<file path="config.mk">
export PLATFORM = asap7
export DESIGN_NAME = reg_wb_buffer
export DESIGN_NICKNAME = d
export VERILOG_FILES = /design/src/rtl/reg_wb_buffer.sv
export SDC_FILE = /design/constraint.sdc
export NUM_CORES = 1
export LEC_CHECK = 0
export BUFFER_PORTS_ARGS = -buffer_cell BUFx2_ASAP7_75t_R
export CORE_MARGIN = 1
export CORE_UTILIZATION = 28
export CORNER = TC
export CTS_BUF_LIST = BUFx4_ASAP7_75t_R
export DETAILED_ROUTE_END_ITERATION = 10
export PLACE_DENSITY = 0.58
export SYNTH_ARGS = -nofsm -noshare
export SYNTH_HDL_FRONTEND = slang
export SYNTH_SLANG_ARGS = --single-unit
</file>
<file path="constraint.sdc">
# times in ps, capacitances in fF
create_clock -name clk -period 332 [get_ports clk]
set_clock_uncertainty 5 [all_clocks]
set_input_delay 16.6 -clock clk [delete_from_list [all_inputs] [get_ports clk]]
set_output_delay 16.6 -clock clk [all_outputs]
set_load 0.5 [all_outputs]
</file>
<file path="src/rtl/reg_wb_buffer.sv">
// reg_wb_buffer: circular write-back buffer between a producer and the
// register-file write port. Writes drain in acceptance order, one per cycle,
// unless hold is asserted. Pending writes can be forwarded to two read ports.
// Optional feature: define REG_WB_BUFFER_BYPASS_EN to build the forwarding
// comparators. Without it the bypass outputs are tied to zero.
module reg_wb_buffer #(
  parameter int DEPTH = 4,
  parameter int AW    = 5,
  parameter int DW    = 32
) (
  input  logic                   clk,
  input  logic                   rs,
  input  logic                   in_valid,
  output logic                   in_ready,
  input  logic [AW-1:0]          in_addr,
  input  logic [DW-1:0]          in_data,
  input  logic                   hold,
  output logic                   rf_en,
  output logic [AW-1:0]          rf_addr,
  output logic [DW-1:0]          rf_data,
  input  logic [AW-1:0]          rd_addr0,
  input  logic [AW-1:0]          rd_addr1,
  output logic                   byp_hit0,
  output logic                   byp_hit1,
  output logic [DW-1:0]          byp_data0,
  output logic [DW-1:0]          byp_data1,
  output logic [$clog2(DEPTH):0] count
);

  localparam int PW = $clog2(DEPTH);
  localparam int CW = PW + 1;

  logic [AW-1:0] addr_q [DEPTH];
  logic [DW-1:0] data_q [DEPTH];
  logic [PW-1:0] head_q, head_d;
  logic [PW-1:0] tail_q, tail_d;
  logic [CW-1:0] count_q, count_d;
  logic          pushEn;
  logic          popEn;

  // Handshake and drain control; all outputs are quiet while reset is held,
  // and register index 0 is accepted but never stored.
  always_comb begin
    in_ready = !rs || (count_q < CW'(DEPTH));
    rf_en    = rs && (count_q != '0) && !hold;
    pushEn   = rs && in_valid && (count_q < CW'(DEPTH)) && (in_addr != '0);
    popEn    = rf_en;
    rf_addr  = addr_q[head_q];
    rf_data  = data_q[head_q];
    count    = count_q;
  end

  // Next-state pointers and occupancy; a push and a pop together cancel out.
  always_comb begin
    head_d  = popEn  ? head_q + PW'(1) : head_q;
    tail_d  = pushEn ? tail_q + PW'(1) : tail_q;
    count_d = count_q + CW'(pushEn) - CW'(popEn);
  end

  // Pointer and occupancy registers; reset wins over any push or pop.
  always_ff @(posedge clk) begin
    if (!rs) begin
      head_q  <= '0;
      tail_q  <= '0;
      count_q <= '0;
    end else begin
      head_q  <= head_d;
      tail_q  <= tail_d;
      count_q <= count_d;
    end
  end

  // Entry storage written at the tail; contents need no reset because
  // occupancy alone decides which entries are live.
  always_ff @(posedge clk) begin
    if (pushEn) begin
      addr_q[tail_q] <= in_addr;
      data_q[tail_q] <= in_data;
    end
  end

`ifdef REG_WB_BUFFER_BYPASS_EN
  logic [PW-1:0] scanIdx;

  // Scan live entries oldest to youngest so the last match (nearest the
  // tail) wins; the head stays visible in the cycle it drains and the
  // request being pushed this cycle is not yet in storage.
  always_comb begin
    byp_hit0  = 1'b0;
    byp_hit1  = 1'b0;
    byp_data0 = '0;
    byp_data1 = '0;
    scanIdx   = '0;
    if (rs) begin
      for (int i = 0; i < DEPTH; i++) begin
        scanIdx = head_q + PW'(i);
        if (CW'(i) < count_q) begin
          if ((rd_addr0 != '0) && (addr_q[scanIdx] == rd_addr0)) begin
            byp_hit0  = 1'b1;
            byp_data0 = data_q[scanIdx];
          end
          if ((rd_addr1 != '0) && (addr_q[scanIdx] == rd_addr1)) begin
            byp_hit1  = 1'b1;
            byp_data1 = data_q[scanIdx];
          end
        end
      end
    end
  end
`else
  logic unusedRdAddr;

  // Forwarding is not built: the read indices are ignored and no hit is
  // ever reported.
  always_comb begin
    byp_hit0     = 1'b0;
    byp_hit1     = 1'b0;
    byp_data0    = '0;
    byp_data1    = '0;
    unusedRdAddr = ^{rd_addr0, rd_addr1};
  end
`endif

endmodule

</file>
# After elaboration in Yosys (flattened, before gate mapping)
# Memory sizes are Yosys's and may differ from the RTL's. A register that Yosys moved wholly into a read port is not among the register bits.
# Index checks and enable logic that the tools add are counted.
# word_totals
output_inout_bits,108
regBits,7
input_bits,51
ram_bits,148
mem_count,2
word_cells,26
# mem_list
memory,words,width,rd,rd_ports_with_merged_regs,wr,line_no,source
data_q,4,32,1,1,1,34,logic [DW-1:0] data_q [DEPTH];
addr_q,4,5,1,1,1,33,logic [AW-1:0] addr_q [DEPTH];
# classes
n_addsub,4
order_cmp,1
n_mux,6
reduce_logical,10
# op_table
cell,count
two-way mux 2 bit,4
logical AND 1 bit,5
nonzero test 5 bit,1
adder 2 x 1 -> 2 bit (second input constant),2
adder 3 x 1 -> 3 bit,1
less-than comparator 3 bit (second input constant),1
nonzero test 3 bit,1
subtractor 3 x 1 -> 3 bit,1
zero test 1 bit,2
two-way mux 1 bit,2
logical OR 1 bit,1

# Logic depth before layout (Yosys ltp)
# Gate-level depths: netlist of run 1.
# depth
ltp_word,5
mapped_depth,8
mapped_depth_nobuf,7

# Worst setup path after synthesis of run 1
# No wires, ideal clock.
# synth_timing
path_kind,reg2reg
from,"register count_q[2], in the netlist count[2]"
to,"register count_q[2], in the netlist count[2]"
path_buffers,0
setup_slack_ps,73.6
required_ps,310.3
stages_incl_launch_ff,8
setup_time_ps,16.7
period_less_slack_ps,258.4
t_arrival_ps,236.7
cell_sequence,DFFHQNx1 > AND3x1 > OR3x1 > NOR2x1 > OAI21x1 > FAx1 > MAJx2 > AND2x2
# synth_via
elab_chain_cells,5
word_cells_on_any_way,8
classes_between,add/sub (2); order compare (1); reduce/logical (5)
# synth_lines
element,line_no,source
start: declaration,37,"logic [CW-1:0] count_q, count_d;"
start signal: assignment,69,count_q <= count_d;
less-than comparator 3 bit,46,pushEn = rs && in_valid && (count_q < CW'(DEPTH)) && (in_addr != '0);
logical AND 1 bit (2 in a row),46,
adder 3 x 1 -> 3 bit,57,count_d = count_q + CW'(pushEn) - CW'(popEn);
subtractor 3 x 1 -> 3 bit *,57,
# Mark *: on every way between the ends. The rest lies on a longest branch, timed or not.
# A chain may end at the register's enable or synchronous reset.

==> qor.json, run 1 <==
{
  "ff2ff_path_depth": 6,
  "drt_pre_antenna_iters": 3,
  "pwr-share-clk": 0.167,
  "numClockSinks": 157,
  "htreeDepth": 4,
  "worst_r2r_endpoint": "data_q[2][13]$_DFFE_PP_",
  "yosys_warnings": 1,
  "setup_viol_count_final": 0,
  "synth.avg_cell_area_sq_um": 0.123,
  "floorplan.initialDensity": 0.284,
  "max_cap_viol_count": 0,
  "holdPathStages": 5,
  "dp.final_hpwl_mm": 1.23,
  "internal_power_mw": 1.40,
  "max_fclk_mhz": 3020,
  "final_cell_count_no_fill": 1279,
  "netSwitchingPower_mw": 0.583,
  "power_per_cell_area_mw_per_mm2": 15000,
  "top_layer_used": "M5",
  "hold_path.startpoint": "in_data[10]",
  "dr.first_iter.drc_count": 132,
  "seq_area_frac_synth": 0.423,
  "grt_setup_unrepaired": "true",
  "grt_use_total": 0.0575,
  "nNetsFinal": 1175,
  "clock_tree.buffer_depth": 2,
  "synth_cell_type_count": 28,
  "gpl.final_weighted_congestion": 0.516,
  "m4RoutedLength_um": 152,
  "routedLengthm2_mm": 1.02,
  "layout_commonest_cell": "BUFx2",
  "clock-root-buffer": "BUFx4",
  "start_kind": "flip-flop",
  "synth.cell_area_sq_um": 108,
  "max_stage_delay_ps": 87,
  "p_sw_frac": 0.295,
  "count_of_state_elements_after_synthesis": 157,
  "design.core.area_sq_um": 381,
  "hold_viol_final": 0,
  "drive_gt1_frac": 0.360,
  "vdd_drop_max_mv": 3.49,
  "regToRegSetupSlack_ps": 51,
  "endpoint_kind": "output port",
  "drt-total-wl_mm": 2.33,
  "ios": 159,
  "postLayoutCellArea_sq_um": 132,
  "fillerInstances": 1877,
  "worstPathArrival_ps": 309,
  "first_global_vias": 6939,
  "placed_inst_area_sq_um": 112,
  "total_leakage_power_nw": 121,
  "n_antenna_cell": 0,
  "synth_top_flop_cell": "DFFHQNx1",
  "synthTopCellsByArea": "DFFHQNx1 (42%), AO21x1 (15%), NOR2x1 (15%)",
  "grt_max_degree": 45,
  "power.combinational.fraction": 0.319,
  "drt_drc_violations_left": 0,
  "die_w_um": 21.7,
  "worst_min_path_class": "input pin to flip-flop",
  "required_ps": 310,
  "place.port_buffers": 82,
  "vias_per_cell": 5.86,
  "routed_wire_length_per_instance_um": 1.82,
  "worstPathCellList": "BUFx6f -> BUFx8 -> NAND2x1 -> OA211x2 -> AO21x1 -> BUFx2",
  "critical_path.max_fanout": 6,
  "multi_input_comb_area_sq_um": 47.7,
  "layout_min_cycle_time_ps": 331,
  "period_share": 0.996,
  "synthDominantCellAreaShare": 0.423,
  "worstReg2RegStart": "count[2]$_SDFF_PN0_",
  "global_route.overflow_total": 0,
  "seqCellArea_sq_um": 45.8,
  "cts_inserted_buffers": 17,
  "hold_path_end": "data_q[2][10]$_DFFE_PP_",
  "asyncSetResetFlopFracSynth": 0,
  "num_vias": 7495,
  "tritoncts": "built",
  "cpMaxStageDelayCell": "DFFHQNx3",
  "status": "complete, no violations",
  "clk-insertion-delay-late_ps": 77,
  "grt_first_pass_wirelength_mm": 3.43,
  "die_height_um": 21.7,
  "antenna_nets_post_route": 0,
  "seqPwrFrac": 0.514,
  "number_of_rows_in_the_core_area": 72,
  "path_class": "flip-flop to output port",
  "worst-slew-pin-transition_ps": 123,
  "m3WireLength_mm": 1.08,
  "floorplan.die_area_sq_um": 470,
  "area_growth_pct": 22.0,
  "cell_count_after_synthesis": 878,
  "timing.max_slew.rel_slack": 0.617,
  "slew_violations": 0,
  "placedCellCount": 1057,
  "synthDominantAreaCellType": "DFFHQNx1",
  "cts.reportedPaths.clkPinSlew_ps": 26,
  "most-common-layout-cells": "BUFx2 (237), AO21x1 (188), NOR2x1 (183)",
  "final.setup.tns_ps": 0
}
==> cells in the mapped netlist, types with 2 or more instances <==
cell and count:
NOR2x1 184, OA211x2 37, OA21x2 2, AND3x1 3, NAND2x1 41, BUFx6f 7
DFFHQNx1 157, AND4x2 2, AO21x2 32, BUFx3 12, INVx1 83, BUFx2 94
OAI21x1 5, AND2x2 7, BUFx12f 10, OR3x1 2, AND4x1 2, AO21x1 188
==> how the worst max path moves through the flow <==
| stage | start | end | slack [ps] | depth (start not counted) |
|---|---|---|---|---|
| floorplan | count[2]$_SDFF_PN0_ | count[2]$_SDFF_PN0_ | 74 | 7 |
| global placement | in_addr[4] | count[2]$_SDFF_PN0_ | 54 | 8 |
| detailed placement | in_addr[4] | count[2]$_SDFF_PN0_ | 52 | 8 |
| CTS | flip-flop | rf_addr[2] | -0.7 | 6 |
| global route | flip-flop | rf_data[6] | -15 | 6 |
| finish | flip-flop | rf_data[14] | 1 | 6 |
==> cell type report <==
cell class / instances / share of cell area
multi-input combinational: 514 / 0.361
inverter: 83 / 0.0277
clock inverter: 14 / 0.00904
sequential: 157 / 0.347
tap: 144 / 0.0318
tie: 66 / 0.0218
clock buffer: 17 / 0.0131
timing repair buffer: 284 / 0.189
==> what timing repair did <==
item / CTS / global route
setup buffers: 2 / 2
endpoints found under the setup margin: 37 / 37
hold buffers: 166 / 7
resized for setup: 8 / 31
cloned: 6 / 8
pin swaps: 16 / 2
hold endpoints to repair: 157 / 12
==> through the flow <==
stage          power [mW]  utilization  hold slack (ps)  setup WS [ps]
2_1_floorplan        1.50            -             18.7           73.6
3_3_place_gp         1.58        0.294             41.7           53.6
3_5_place_dp         1.58        0.294             41.6           52.3
4_1_cts              1.98        0.338            0.426         -0.677
5_1_grt              2.06        0.347           -0.292          -14.8
6_report             1.98        0.347             6.94           1.27
==> metal layers <==
layer,track usage,vias to the layer above
M7,0,-
M6,0,0
M5,0.0169,0
M4,0.0244,96
M3,0.111,314
M2,0.129,3903
M1,-,3182
==> sequential cells by signal (all words and copies together), names as in the netlist, named ones only <==
register,count
tail_q,2
head_q,2
addr_q,20
data_q,128
count,3
==> worst max-delay path, delay by kind of cell (launching register included) <==
family                 cells  cell delay [ps]
AND/OR/NAND/NOR            1                8
AO/OA/AOI/OAI              2               57
buffers and inverters      3               77
flip-flops                 1               87
==> power by group through the flow <==
| stage | logic, mW | registers (mW) | clock network [mW] |
|---|---|---|---|
| 2_1_floorplan | 0.471 | 1.03 | 0 |
| 6_report | 0.632 | 1.02 | 0.331 |
| 4_1_cts | 0.620 | 1.01 | 0.341 |
| 3_5_place_dp | 0.545 | 1.04 | 0 |
| 5_1_grt | 0.672 | 1.03 | 0.358 |
| 3_3_place_gp | 0.543 | 1.04 | 0 |
==> cell families (layout without fill, tap and decap cells) <==
logic type      after synthesis  in the layout  synth area share
simple gates                245            245             0.201
other cells                   1             66          0.000404
flops                       157            157             0.423
compound gates              265            265             0.230
buf+inv                     206            398             0.140
xor+xnor                      2              2           0.00296
fa+ha+maj                     2              2           0.00310
Power figures use the tool's default switching activity.
==> inputs of run 2 (changes only) <==
--- a/config.mk
+++ b/config.mk
@@ -12,6 +12,7 @@
 export CTS_BUF_LIST = BUFx4_ASAP7_75t_R
 export DETAILED_ROUTE_END_ITERATION = 10
 export PLACE_DENSITY = 0.58
+export SETUP_SLACK_MARGIN = 5.0
 export SYNTH_ARGS = -nofsm -noshare
 export SYNTH_HDL_FRONTEND = slang
 export SYNTH_SLANG_ARGS = --single-unit
==> run 2 against run 1 <==
Sequential power barely moved. Sequential share of layout area rose by 0.11 points. Critical path depth did not move. Routed wire length fell by 0.52%. Count of clock-buffer cells in the layout did not move. Power rose by 0.25%. Critical path type unchanged. Critical endpoint is now rf_addr[2]. Largest power group unchanged.
==> qor.json, run 2 (synthesis results as in run 1) <==
{
  "status": {"value": "complete, no violations", "change": "unchanged"},
  "worstReg2RegStart": {"value": "count[2]$_SDFF_PN0_", "change": "unchanged"},
  "drt_pre_antenna_iters": {"value": 3, "change": "unchanged"},
  "most-common-layout-cells": {"value": "BUFx2 (230), AO21x1 (188), NOR2x1 (184)", "change": "was BUFx2 (237), AO21x1 (188), NOR2x1 (183)"},
  "timing.max_slew.rel_slack": {"value": 0.618, "change": "was 0.617"},
  "m3WireLength": {"value": 1.07, "unit": "mm", "change": "was 1.08 mm"},
  "path_class": {"value": "flip-flop to output port", "change": "unchanged"},
  "internal_power": {"value": 1.40, "unit": "mW", "change": "about the same"},
  "period_share": {"value": 1.00, "change": "was 0.996"},
  "whs": {"value": 6.98, "unit": "ps", "change": "was 6.94 ps"},
  "num_vias": {"value": 7493, "change": "was 7,495"},
  "drt-total-wl": {"value": 2.32, "unit": "mm", "change": "was 2.33 mm"},
  "worst-slew-pin-transition": {"value": 122, "unit": "ps", "change": "was 123 ps"},
  "first_global_vias": {"value": 6983, "change": "was 6,939"},
  "pwr-share-clk": {"value": 0.167, "change": "about the same"},
  "place.port_buffers": {"value": 82, "change": "unchanged"},
  "required": {"value": 310, "unit": "ps", "change": "about the same"},
  "slew_violations": {"value": 0, "change": "unchanged"},
  "p_total": {"value": 1.99, "unit": "mW", "change": "was 1.98 mW"},
  "max_fclk": {"value": 3010, "unit": "MHz", "change": "was 3020 MHz"},
  "hold_viol_final": {"value": 0, "change": "unchanged"},
  "vdd_drop_max": {"value": 3.49, "unit": "mV", "change": "about the same"},
  "setup_viol_count_final": {"value": 0, "change": "unchanged"},
  "place_worst_setup_slack": {"value": 52.3, "unit": "ps", "change": "unchanged"},
  "grt_use_total": {"value": 0.0593, "change": "was 0.0575"},
  "vias_per_cell": {"value": 5.87, "change": "was 5.86"},
  "die_w": {"value": 21.7, "unit": "um", "change": "unchanged"},
  "clock-root-buffer": {"value": "BUFx4", "change": "unchanged"},
  "netSwitchingPower": {"value": 0.585, "unit": "mW", "change": "was 0.583 mW"},
  "clock_tree.buffer_depth": {"value": 2, "change": "unchanged"},
  "numClockSinks": {"value": 157, "change": "unchanged"},
  "grt_first_pass_wirelength": {"value": 3.52, "unit": "mm", "change": "was 3.43 mm"},
  "grt_max_degree": {"value": 45, "change": "unchanged"},
  "power_per_cell_area": {"value": 15100, "unit": "mW/mm^2", "change": "was 15,000 mW/mm^2"},
  "largest_register_ffs": {"value": 128, "change": "unchanged"},
  "p_sw_frac": {"value": 0.294, "change": "was 0.295"},
  "hold_path.startpoint": {"value": "in_data[10]", "change": "unchanged"},
  "design.core.area": {"value": 381, "unit": "sq um", "change": "unchanged"},
  "dp.final_hpwl": {"value": 1.23, "unit": "mm", "change": "unchanged"},
  "top_register": {"value": "data_q", "change": "unchanged"},
  "power.combinational.fraction": {"value": 0.320, "change": "was 0.319"},
  "ios": {"value": 159, "change": "unchanged"},
  "floorplan.die_area": {"value": 470, "unit": "sq um", "change": "unchanged"},
  "fillerInstances": {"value": 1876, "change": "was 1,877"},
  "cts.reportedPaths.clkPinSlew": {"value": 26, "unit": "ps", "change": "about the same"},
  "multi_input_comb_area": {"value": 47.7, "unit": "sq um", "change": "unchanged"},
  "seqPwrFrac": {"value": 0.513, "change": "was 0.514"},
  "die_height": {"value": 21.7, "unit": "um", "change": "unchanged"},
  "dr.first_iter.drc_count": {"value": 111, "change": "was 132"},
  "floorplan.initialDensity": {"value": 0.284, "change": "unchanged"},
  "area_growth": {"value": 21.7, "unit": "%", "change": "was 22.0%"},
  "gpl.final_weighted_congestion": {"value": 0.516, "change": "unchanged"},
  "tritoncts": {"value": "built", "change": "unchanged"},
  "seqCellArea": {"value": 45.8, "unit": "sq um", "change": "unchanged"},
  "drt_drc_violations_left": {"value": 0, "change": "unchanged"},
  "global_route.overflow_total": {"value": 0, "change": "unchanged"},
  "clk-insertion-delay-late": {"value": 78, "unit": "ps", "change": "was 77 ps"},
  "worst_min_path_class": {"value": "input pin to flip-flop", "change": "unchanged"},
  "drive_gt1_frac": {"value": 0.359, "change": "was 0.360"},
  "n_antenna_cell": {"value": 0, "change": "unchanged"},
  "critical_path.max_fanout": {"value": 6, "change": "unchanged"},
  "antenna_nets_post_route": {"value": 0, "change": "unchanged"},
  "cts_inserted_buffers": {"value": 17, "change": "unchanged"},
  "m4RoutedLength": {"value": 155, "unit": "um", "change": "was 152 um"},
  "grt_setup_unrepaired": {"value": "true", "change": "unchanged"},
  "total_leakage_power": {"value": 119, "unit": "nW", "change": "was 121 nW"},
  "worstPathArrival": {"value": 310, "unit": "ps", "change": "was 309 ps"},
  "max_cap_viol_count": {"value": 0, "change": "unchanged"},
  "endpoint_kind": {"value": "output port", "change": "unchanged"},
  "layout_commonest_cell": {"value": "BUFx2", "change": "unchanged"},
  "start_kind": {"value": "flip-flop", "change": "unchanged"},
  "nNetsFinal": {"value": 1173, "change": "was 1,175"},
  "routedLengthm2": {"value": 1.01, "unit": "mm", "change": "was 1.02 mm"},
  "post-route-worst-setup-slack": {"value": 0.0300, "unit": "ps", "change": "was 1.27 ps"},
  "number_of_rows_in_the_core_area": {"value": 72, "change": "unchanged"},
  "layout_min_cycle_time": {"value": 332, "unit": "ps", "change": "was 331 ps"},
  "routed_wire_length_per_instance": {"value": 1.81, "unit": "um", "change": "was 1.82 um"},
  "htreeDepth": {"value": 4, "change": "unchanged"}
}
==> run 2: changes by cell type in the layout (fill, tap and decap cells not counted), sizes merged <==
cell / change
BUF: -2
==> run 2: area by class of cell <==
cell class              count  area share
clock buffers              17      0.0132
flip-flops and latches    157       0.348
tie cells                  66      0.0219
inverters                  83      0.0278
multi-input cells         514       0.362
clock inverters            14     0.00907
repair buffers            282       0.186
well taps                 144      0.0319
==> run 2: layer usage <==
layer | track usage | vias up | share of wire
M3 | 0.116 | 308 | 0.46
M4 | 0.0244 | 96 | 0.067
M6 | 0 | 0 | 0
M5 | 0.0171 | 0 | 0.032
M2 | 0.133 | 3911 | 0.44
M7 | 0 | - | 0
M1 | - | 3178 | -
==> run 2: per-stage QoR <==
step	area, sq um	util	instances	TNS, ps
2_1_floorplan	111	-	943	0
3_3_place_gp	112	0.294	1057	0
3_5_place_dp	112	0.294	1057	0
4_1_cts	130	0.342	1266	-9.85
5_1_grt	132	0.346	1277	-367
6_report	132	0.346	1277	0
==> run 2: path summary, 6_finish.rpt <==
path	slack, ps	cells after the start	to
worst min register to register	47	1	addr_q[0][2]$_DFFE_PP_
worst min-delay path	7	5	data_q[2][10]$_DFFE_PP_
worst max register to register	51	6	data_q[2][13]$_DFFE_PP_
worst max-delay path	0.03	6	rf_addr[2]
==> run 2: worst max-delay path, stage by stage (launching register included) <==
cell,delay (ps)
DFFHQNx3,87
BUFx6f,30
BUFx16f,24
NAND2x2,7
OA211x2,34
AO21x1,26
BUFx3,19
==> run 2: timing repair <==
| item | CTS | global route |
|---|---|---|
| endpoints found under the hold margin | 157 | 12 |
| setup buffers | 3 | 1 |
| pin swaps | 20 | 0 |
| resized for setup | 31 | 17 |
| hold buffers | 166 | 8 |
| endpoints found under the setup margin | 37 | 37 |
| gates cloned | 9 | 3 |
==> run 2: power groups by stage <==
stage	registers (mW)	clock network (mW)	logic (mW)
detailed placement	1.04	0	0.545
global placement	1.04	0	0.543
finish	1.02	0.331	0.636
global route	1.03	0.358	0.676
floorplan	1.03	0	0.471
CTS	1.02	0.341	0.632
==> inputs of run 3 (changes only) <==
--- a/config.mk
+++ b/config.mk
@@ -11,7 +11,6 @@
 export CORNER = TC
 export CTS_BUF_LIST = BUFx4_ASAP7_75t_R
 export DETAILED_ROUTE_END_ITERATION = 10
-export PLACE_DENSITY = 0.58
 export SETUP_SLACK_MARGIN = 5.0
 export SYNTH_ARGS = -nofsm -noshare
 export SYNTH_HDL_FRONTEND = slang
==> run 3 against run 2 <==
Non-clock buffer count increased by 22. Count of clock-buffer cells in the layout increased by 2. Die area unchanged. Clock power decreased by 3%. Sequential share of layout area decreased by 0.19 points. Setup slack improved by 1.3 ps. Final cell count increased by 1.8%. First-iteration DRC count increased by 44%. Register-to-register slack about the same. Sequential power about the same. Via count increased by 0.89%. Routed wire length decreased by 6.0%. Largest power group unchanged. Highest routed layer unchanged.
==> qor.json, run 3 (synthesis results as in run 1) <==
{
  "status": {"value": "complete, no violations", "change": "unchanged"},
  "most-common-layout-cells": {"value": "BUFx2 (255), AO21x1 (188), NOR2x1 (184)", "change": "was BUFx2 (230), AO21x1 (188), NOR2x1 (184)"},
  "largest_register_ffs": {"value": 128, "change": "unchanged"},
  "endpoint_kind": {"value": "output port", "change": "unchanged"},
  "timing.max_slew.rel_slack": {"value": 0.628, "change": "was 0.618"},
  "routedLengthm2": {"value": 929, "unit": "um", "change": "was 1.01 mm"},
  "global_route.overflow_total": {"value": 0, "change": "unchanged"},
  "fillerInstances": {"value": 1819, "change": "was 1,876"},
  "dr.first_iter.drc_count": {"value": 160, "change": "was 111"},
  "start_kind": {"value": "flip-flop", "change": "unchanged"},
  "vdd_drop_max": {"value": 2.84, "unit": "mV", "change": "was 3.49 mV"},
  "place.port_buffers": {"value": 82, "change": "unchanged"},
  "gpl.final_weighted_congestion": {"value": 0.523, "change": "was 0.516"},
  "top_register": {"value": "data_q", "change": "unchanged"},
  "hold_viol_final": {"value": 0, "change": "unchanged"},
  "antenna_nets_post_route": {"value": 0, "change": "unchanged"},
  "cts.reportedPaths.clkPinSlew": {"value": 28, "unit": "ps", "change": "was 26 ps"},
  "drt_drc_violations_left": {"value": 0, "change": "unchanged"},
  "required": {"value": 310, "unit": "ps", "change": "about the same"},
  "num_vias": {"value": 7560, "change": "was 7,493"},
  "max_stage_delay": {"value": 85, "unit": "ps", "change": "was 87 ps"},
  "first_global_vias": {"value": 7393, "change": "was 6,983"},
  "drive_gt1_frac": {"value": 0.370, "change": "was 0.359"},
  "die_w": {"value": 21.7, "unit": "um", "change": "unchanged"},
  "worstPathCellList": {"value": "BUFx6f -> BUFx8 -> NOR2x1 -> AO21x1 -> AO21x1 -> BUFx2", "change": "was BUFx6f -> BUFx16f -> NAND2x2 -> OA211x2 -> AO21x1 -> BUFx3"},
  "power_per_cell_area": {"value": 14900, "unit": "mW/mm^2", "change": "was 15,100 mW/mm^2"},
  "ios": {"value": 159, "change": "unchanged"},
  "grt_util_m3": {"value": 0.113, "change": "was 0.116"},
  "postLayoutCellArea": {"value": 133, "unit": "sq um", "change": "was 132 sq um"},
  "worst_min_path_class": {"value": "input pin to flip-flop", "change": "unchanged"},
  "nNetsFinal": {"value": 1195, "change": "was 1,173"},
  "grt_first_pass_wirelength": {"value": 3.52, "unit": "mm", "change": "about the same"},
  "placed_inst_area": {"value": 112, "unit": "sq um", "change": "about the same"},
  "grt_busiest_layer": {"value": "M2", "change": "unchanged"},
  "cpMaxStageDelayCell": {"value": "DFFHQNx3", "change": "unchanged"},
  "drt_pre_antenna_iters": {"value": 2, "change": "was 3"},
  "design.core.area": {"value": 381, "unit": "sq um", "change": "unchanged"},
  "number_of_rows_in_the_core_area": {"value": 72, "change": "unchanged"},
  "floorplan.initialDensity": {"value": 0.284, "change": "unchanged"},
  "clock-root-buffer": {"value": "BUFx4", "change": "unchanged"},
  "die_height": {"value": 21.7, "unit": "um", "change": "unchanged"},
  "floorplan.die_area": {"value": 470, "unit": "sq um", "change": "unchanged"},
  "vias_per_cell": {"value": 5.82, "change": "was 5.87"},
  "worst-path-buf-inv": {"value": 3, "change": "unchanged"},
  "m3WireLength": {"value": 1.01, "unit": "mm", "change": "was 1.07 mm"},
  "cts_inserted_buffers": {"value": 17, "change": "unchanged"},
  "m4_track_demand_over_resource_in_global_routing": {"value": 0.0290, "change": "was 0.0244"},
  "max_cap_viol_count": {"value": 0, "change": "unchanged"},
  "total_leakage_power": {"value": 118, "unit": "nW", "change": "was 119 nW"},
  "n_antenna_cell": {"value": 0, "change": "unchanged"},
  "worst_path_dominant_cell_family": {"value": "flip-flops", "change": "unchanged"},
  "seqCellArea": {"value": 45.8, "unit": "sq um", "change": "unchanged"},
  "grt_max_degree": {"value": 41, "change": "was 45"},
  "tritoncts": {"value": "built", "change": "unchanged"},
  "routed_wire_length_per_instance": {"value": 1.68, "unit": "um", "change": "was 1.81 um"},
  "max_fclk": {"value": 3020, "unit": "MHz", "change": "was 3010 MHz"},
  "area_growth": {"value": 22.3, "unit": "%", "change": "was 21.7%"},
  "m4RoutedLength": {"value": 150, "unit": "um", "change": "was 155 um"},
  "whs": {"value": 12.8, "unit": "ps", "change": "was 6.98 ps"},
  "grt_use_total": {"value": 0.0592, "change": "was 0.0593"},
  "worst-slew-pin-transition": {"value": 119, "unit": "ps", "change": "was 122 ps"},
  "global_route.usage.m2": {"value": 0.127, "change": "was 0.133"},
  "most_frequent_cell_on_the_critical_path": "AO21x1",
  "critical_path.max_fanout": {"value": 10, "change": "was 6"},
  "grt_setup_unrepaired": {"value": "true", "change": "unchanged"},
  "layout_min_cycle_time": {"value": 331, "unit": "ps", "change": "was 332 ps"},
  "worstPathArrival": {"value": 309, "unit": "ps", "change": "was 310 ps"},
  "drt-total-wl": {"value": 2.18, "unit": "mm", "change": "was 2.32 mm"},
  "htreeDepth": {"value": 4, "change": "unchanged"},
  "dp.final_hpwl": {"value": 1.28, "unit": "mm", "change": "was 1.23 mm"},
  "multi_input_comb_area": {"value": 47.6, "unit": "sq um", "change": "was 47.7 sq um"},
  "clk-insertion-delay-late": {"value": 83, "unit": "ps", "change": "was 78 ps"},
  "period_share": {"value": 0.996, "change": "was 1.00"},
  "setup_viol_count_final": {"value": 0, "change": "unchanged"},
  "clock_tree.buffer_depth": {"value": 2, "change": "unchanged"},
  "layout_commonest_cell": {"value": "BUFx2", "change": "unchanged"},
  "path_class": {"value": "flip-flop to output port", "change": "unchanged"},
  "numClockSinks": {"value": 157, "change": "unchanged"},
  "slew_violations": {"value": 0, "change": "unchanged"}
}
run 3: timing repair:
item | in CTS | in global routing
setup buffers | 5 | 1
gates resized for setup | 30 | 24
setup endpoints to repair | 37 | 37
pin swaps | 5 | 2
endpoints found under the hold margin | 157 | 1
hold buffers | 192 | 1
gates cloned | 2 | 0
run 3: routing by layer:
metal / vias up / share of wire
M1: 3223 / -
M2: 3942 / 0.43
M3: 303 / 0.47
M4: 92 / 0.069
M5: 0 / 0.039
M6: 0 / 0
M7: - / 0
run 3: final timing paths:
check	from	to	slack (ps)	depth (start not counted)
worst max register to register	count[2]$_SDFF_PN0_	data_q[0][16]$_DFFE_PP_	50	6
worst min register to register	addr_q[0][4]$_DFFE_PP_	addr_q[0][4]$_DFFE_PP_	46	1
worst max-delay path	flip-flop	rf_data[25]	1	6
worst min-delay path	rs	flip-flop	13	5
run 3: power breakdown:
| part | switching [mW] | leakage, nW | internal, mW | total [mW] |
|---|---|---|---|---|
| combinational | 0.225 | 79.7 | 0.414 | 0.639 |
| sequential | 0.142 | 35.4 | 0.876 | 1.02 |
| clock | 0.206 | 3.24 | 0.116 | 0.322 |
| total | 0.573 | 118 | 1.41 | 1.98 |
run 3: final cells by class:
cell class | count | area share
sequential | 157 | 0.346
clock inverter | 13 | 0.00704
inverter | 83 | 0.0277
clock buffer | 19 | 0.0146
timing repair buffer | 304 | 0.192
tap | 144 | 0.0317
tie | 66 | 0.0218
multi-input combinational | 514 | 0.359
run 3: tightest hold or removal path, stage by stage:
cell	delay, ps
BUFx2	15
BUFx2	17
BUFx2	21
BUFx2	26
AND2x2	23
run 3: through the flow:
step / power (mW) / setup TNS, ps / std cells / setup slack [ps] / utilization
detailed placement: 1.59 / 0 / 1067 / 52.7 / 0.295
global route: 2.06 / -461 / 1300 / -16.6 / 0.348
global placement: 1.58 / 0 / 1067 / 54.1 / 0.295
finish: 1.98 / 0 / 1300 / 1.29 / 0.348
CTS: 1.98 / -74.6 / 1298 / -5.41 / 0.345
floorplan: 1.50 / 0 / 943 / 73.6 / -
